`src/rtl/fetch_redirect_pkg.sv`:
```
// Shared opcode/funct encodings and FSM state type for the
// fetch redirect unit.
package fetch_redirect_pkg;

    localparam logic [5:0] OP_SPECIAL = 6'h00;
    localparam logic [5:0] OP_J       = 6'h02;
    localparam logic [5:0] OP_JAL     = 6'h03;
    localparam logic [5:0] OP_BEQ     = 6'h04;
    localparam logic [5:0] OP_BNE     = 6'h05;
    localparam logic [5:0] FN_JR      = 6'h08;

    localparam logic [31:0] HALT_INSN = 32'h0000_000C;
    localparam logic [15:0] CNT_MAX   = 16'hFFFF;

    typedef enum logic [1:0] {
        ST_RUN,
        ST_WAIT,
        ST_HALT
    } state_e;

endpackage

```
`src/rtl/fetch_redirect_decode.sv`:
```
// Combinational decode of the ID-stage instruction into
// jump/branch requests and their targets.
import fetch_redirect_pkg::*;

module redirect_decode (
    input  logic        valid,
    input  logic [31:0] ir,
    input  logic [31:0] pc,
    input  logic [31:0] rs_data,
    input  logic [31:0] rt_data,
    output logic        j,
    output logic        jal,
    output logic        jr,
    output logic        branch,
    output logic        needs_rs,
    output logic        halt_insn,
    output logic [31:0] jaddr,
    output logic [31:0] pc_branch
);

    logic [5:0] op;
    logic [5:0] fn;
    logic       beq;
    logic       bne;
    logic       same;

    assign op   = ir[31:26];
    assign fn   = ir[5:0];
    assign same = (rs_data == rt_data);

    assign j   = valid && (op == OP_J);
    assign jal = valid && (op == OP_JAL);
    assign jr  = valid && (op == OP_SPECIAL) && (fn == FN_JR);
    assign beq = valid && (op == OP_BEQ);
    assign bne = valid && (op == OP_BNE);

    assign branch    = (beq && same) || (bne && !same);
    assign needs_rs  = jr || beq || bne;
    assign halt_insn = valid && (ir == HALT_INSN);

    assign pc_branch = pc + {{16{ir[15]}}, ir[15:0]};

    always_comb begin
        jaddr = '0;
        unique case (1'b1)
            (j || jal): jaddr = {6'b0, ir[25:0]};
            jr:         jaddr = {2'b0, rs_data[31:2]};
            default:    ;
        endcase
    end

endmodule

```
`src/rtl/fetch_redirect.sv`:
```
// IF/ID latch, squash/stall control and redirect FSM; the
// redirect targets come from redirect_decode.
import fetch_redirect_pkg::*;

module fetch_redirect (
    input  logic        clk,
    input  logic        CLR_n,
    input  logic [31:0] IR_in,
    input  logic [31:0] PC_in,
    input  logic        bubble_in,
    input  logic [31:0] rs_data,
    input  logic [31:0] rt_data,
    input  logic        rs_ready,
    input  logic        stall_in,
    output logic [31:0] Jaddr,
    output logic [31:0] PC_branch,
    output logic        J,
    output logic        JAL,
    output logic        JR,
    output logic        Branch,
    output logic        PC_EN,
    output logic [31:0] IR_id,
    output logic [31:0] PC_id,
    output logic        valid_id,
    output logic        halted,
    output logic [15:0] redirect_cnt,
    output logic [15:0] stall_cnt
);

    state_e      state;
    logic [15:0] redirect_q;
    logic [15:0] stall_q;

    logic j_raw;
    logic jal_raw;
    logic jr_raw;
    logic br_raw;
    logic needs_rs;
    logic halt_insn;
    logic rs_wait;
    logic redirect;
    logic unused_bubble;

    // IF redirects are already squashed upstream; nothing to do here.
    assign unused_bubble = bubble_in;

    redirect_decode u_dec (
        .valid     (valid_id),
        .ir        (IR_id),
        .pc        (PC_id),
        .rs_data   (rs_data),
        .rt_data   (rt_data),
        .j         (j_raw),
        .jal       (jal_raw),
        .jr        (jr_raw),
        .branch    (br_raw),
        .needs_rs  (needs_rs),
        .halt_insn (halt_insn),
        .jaddr     (Jaddr),
        .pc_branch (PC_branch)
    );

    assign rs_wait = !rs_ready &&
                     ((state == ST_WAIT) ||
                      (state == ST_RUN && needs_rs));

    assign PC_EN = (state != ST_HALT) && !stall_in && !rs_wait;

    assign J        = PC_EN && j_raw;
    assign JAL      = PC_EN && jal_raw;
    assign JR       = PC_EN && jr_raw;
    assign Branch   = PC_EN && br_raw;
    assign redirect = J || JAL || JR || Branch;

    assign halted       = (state == ST_HALT);
    assign redirect_cnt = redirect_q;
    assign stall_cnt    = stall_q;

    always_ff @(posedge clk or negedge CLR_n) begin
        if (!CLR_n) begin
            state <= ST_RUN;
        end else begin
            unique case (state)
                ST_RUN: begin
                    if (needs_rs && !rs_ready)
                        state <= ST_WAIT;
                    else if (halt_insn)
                        state <= ST_HALT;
                end
                ST_WAIT: begin
                    if (rs_ready)
                        state <= ST_RUN;
                end
                ST_HALT: state <= ST_HALT;
                default: state <= ST_RUN;
            endcase
        end
    end

    always_ff @(posedge clk or negedge CLR_n) begin
        if (!CLR_n) begin
            IR_id    <= '0;
            PC_id    <= '0;
            valid_id <= 1'b0;
        end else if (PC_EN) begin
            if (redirect) begin
                IR_id    <= '0;
                PC_id    <= '0;
                valid_id <= 1'b0;
            end else begin
                IR_id    <= IR_in;
                PC_id    <= PC_in;
                valid_id <= 1'b1;
            end
        end
    end

    always_ff @(posedge clk or negedge CLR_n) begin
        if (!CLR_n) begin
            redirect_q <= '0;
            stall_q    <= '0;
        end else begin
            if (redirect && redirect_q != CNT_MAX)
                redirect_q <= redirect_q + 16'd1;
            if (!PC_EN && state != ST_HALT && stall_q != CNT_MAX)
                stall_q <= stall_q + 16'd1;
        end
    end

endmodule
```
`config.mk`:
```
export PLATFORM = asap7
export DESIGN_NAME = fetch_redirect
export DESIGN_NICKNAME = d
export VERILOG_FILES = /design/src/rtl/fetch_redirect_pkg.sv /design/src/rtl/fetch_redirect_decode.sv /design/src/rtl/fetch_redirect.sv
export SDC_FILE = /design/constraint.sdc
export NUM_CORES = 1
export LEC_CHECK = 0
export BUFFER_PORTS_ARGS = -buffer_cell BUFx2_ASAP7_75t_R
export CORE_ASPECT_RATIO = 0.5
export CORE_UTILIZATION = 53
export CORNER = BC
export CTS_CLUSTER_DIAMETER = 20
export DETAILED_ROUTE_END_ITERATION = 8
export GPL_TIMING_DRIVEN = 0
export PLACE_DENSITY = 0.83
export REMOVE_ABC_BUFFERS = 1
export SYNTH_ARGS = -nofsm -noshare
export SYNTH_HDL_FRONTEND = slang
export SYNTH_SLANG_ARGS = --single-unit
```
`constraint.sdc`:
```
# times in ps, capacitances in fF
create_clock -name clk -period 340 [get_ports clk]
set_input_delay 17 -clock clk [delete_from_list [all_inputs] [get_ports clk]]
set_output_delay 17 -clock clk [all_outputs]
set_load 2 [all_outputs]
```
==> impl_metrics.yaml <==
route:
  final_antenna_net_count: 0
  drc: 0
  first_pass_iters: 4
  drtIter0Drc: 279
  wl_um: 3520
  vias: 11100
  post_drt_wl_per_cell_um: 2.38
  avgViaCountPerCell: 7.49
sta:
  timing.fmax_ghz: 2.87
  period_needed_ps: 348
  hold_viol: 0
  worst_slew_pin_slew_ps: 104
  tns_ps: -16.4
  skew_ps: 5.32
  period_share_pct: 102
  setup_ws_ps: -8.12
  rsz0062_at_grt: "true"
  drv_slew: 0
  setup_viol: 4
  relSlewSlack_pct: 67.4
  fin_hold_ws_ps: 5.10
synth:
  yosysSeqAreaShare_pct: 32.6
  synth_cell_types: 39
  syn_area_per_cell_um2: 0.133
  yosys-top-cells-area: "DFFASRHQNx1 (33%), XNOR2x2 (12%), AO21x1 (6.3%)"
  synth.top_cell.area_share_pct: 32.6
  synth-seq-cells: 99
  yosysWarnings: 1
  synth_area_um2: 115
  netlist_instances: 867
  yosysTopAreaCell: "DFFASRHQNx1"
setup_path:
  reg2reg_from: "IR_id[0]"
  crit_path_end_kind: "output port"
  arrival_ps: 331
  reg2reg_depth: 11
  cp.required_ps: 323
  slowest_stage: "DFFASRHQNx1"
  crit_chain: "NOR2x1, FAx1, MAJx2, MAJx2, OA211x2, OR4x1, NAND3x1, AOI21x1, OA22x2, XNOR2x2, BUFx3"
  cp_max_fo: 3
  r2r_setup_slack_ps: 15
  cp-start-kind: "flop"
  timing.rr.end: "stall_cnt[14]"
  critical-path-max-stage-delay_ps: 52
  crit_top_cell: "MAJx2"
  crit_type: "flop to output port"
pwr:
  p_leak_nw: 92.9
  p_total_mw: 2.03
  vdd.ir_drop.worst_mv: 5.64
  powerDensity_nw_per_um2: 12800
floorplan:
  row_count: 38
  core_area_um2: 213
  dieWidth_um: 22.8
  ios: 300
  die_h_um: 12.4
  die_area_um2: 284
  start_util_pct: 54.0
hold_path:
  holdPathStages: 5
  holdPathEnd: "state[0]"
  hold_start: "rs_ready"
  hold_path_class: "input port to flop"
cts:
  cts_root_buf: "BUFx4"
  htree_levels: 3
  clock_sinks: 99
  cts_tree: "built"
  clockBufferDepth: 2
  path_clk_slew_ps: 27
  clk_latency_ps: 53
  cts_inserted_buffers: 9
global_route:
  grt_max_degree: 48
  grt_pass1_wl_um: 5250
  overflow: 0
  grt_pass1_vias: 10400
  grt_use_total_pct: 14.5
final_layout:
  drive_gt1_share_pct: 52.9
  final_common_cell: "BUFx2"
  area_growth_pct: 37.0
  final_cell_mix: "BUFx2 (420), INVx1 (108), DFFASRHQNx1 (99), TIEHIx1 (99), XNOR2x2 (86)"
  antenna_cells: 0
  final_cells: 1483
  nets: 1536
placed_design:
  port_buffers: 296
  preCtsSetupSlack_ps: -140
  dp.cells: 1281
  hpwl_um: 2440
  place_congestion: 0.627
status:
  status: "complete, but fails checks"
  failed_checks: "negative setup slack"
run:
  cap_violations: 0
sequential cells by signal, summed over array words and instances (netlist names):
signal        cells
redirect_cnt     16
valid_id          1
state             2
stall_cnt        16
PC_id            32
IR_id            32
cell families (layout without fill, tap and decap cells):
| kind of cell | after synthesis | in the layout | synth area share [%] |
|---|---|---|---|
| AO/OA/AOI/OAI | 186 | 188 | 17.7 |
| XOR/XNOR | 129 | 129 | 18.0 |
| adder cells (fa/ha/maj) | 11 | 11 | 1.32 |
| buffers and inverters | 173 | 609 | 8.38 |
| flip-flops | 99 | 99 | 32.6 |
| other | 2 | 101 | 0.0759 |
| AND/OR/NAND/NOR | 267 | 270 | 22.0 |
worst max path at each step:
stage	cells after the start	slack [ps]	endpoint	start
global route	11	-18	PC_branch[24]	IR_id[0]
detailed placement	9	-140	PC_branch[27]	IR_id[15]
floorplan	10	-207	stall_cnt[14]	IR_id[31]
global placement	10	-296	stall_cnt[14]	IR_id[31]
CTS	11	-11	PC_branch[24]	IR_id[0]
finish	11	-8	PC_branch[24]	IR_id[0]
power by group:
part | total, mW | leakage [nW] | switching, mW | internal, mW
Clock | 0.264 | 1.33 | 0.180 | 0.0841
Sequential | 0.599 | 11.5 | 0.122 | 0.476
Combinational | 1.16 | 80.1 | 0.517 | 0.645
cells in the mapped netlist:
master       number
AND2x2           27
OA21x2           27
INVx1           110
AO21x1           83
OAI22x1           3
AO221x1           8
OAI21x1           7
AOI211x1          1
TIEHIx1           1
AO211x2           3
FAx1              1
AND4x1           22
XNOR2x1           3
AND5x2            1
AND3x1           79
OR5x1             7
XOR2x2           40
NAND3x1           3
BUFx2            58
OR3x1            33
NOR2x1           15
AND5x1           16
OA31x2            4
AOI21x1           2
OA211x2           7
NOR3x1            2
NAND2x1          18
AO32x1           28
OR4x1            24
XNOR2x2          86
TIELOx1           1
OA22x2           10
AO22x1            3
INVx4             2
AND2x4            1
MAJx2            10
BUFx6f            3
DFFASRHQNx1      99
OR2x2            19
worst max-delay path, delay by kind of cell (launching register included):
kind | cells | cell delay [ps]
flip-flops | 1 | 52
buffers and inverters | 1 | 13
AND/OR/NAND/NOR | 3 | 61
adder cells (fa/ha/maj) | 3 | 67
AO/OA/AOI/OAI | 3 | 61
XOR/XNOR | 1 | 20
metal layers:
layer  routed length, um  GRT usage [%]
M2                  1090           29.9
M3                  1760           31.1
M4                   434           4.53
M5                   236           5.28
M6                     3              0
M7                     0              0
stage by stage:
stage	util, %	instance area (um2)
6_report	74.0	158
5_1_grt	74.0	158
4_1_cts	73.2	156
3_5_place_dp	65.6	140
3_3_place_gp	65.0	139
2_1_floorplan	-	115
cell type report:
type / count / area (um2)
timing repair buffer: 480 / 37.1
sequential: 99 / 37.5
clock inverter: 7 / 1.39
tap: 76 / 2.22
inverter: 112 / 5.07
fill: 1058 / 55.5
multi-input combinational: 598 / 69.1
timing repair inverter: 1 / 0.0875
tie: 101 / 4.42
clock buffer: 9 / 0.919
repair_timing:
action / in CTS / in global routing
setup endpoints to repair: 120 / 23
gates resized for setup: 15 / 8
pin swaps: 10 / 11
setup buffers: 31 / 15
hold buffers: 134 / 0
endpoints found under the hold margin: 100 / 0
cloned: 5 / 1
Power figures use the tool's default switching activity.
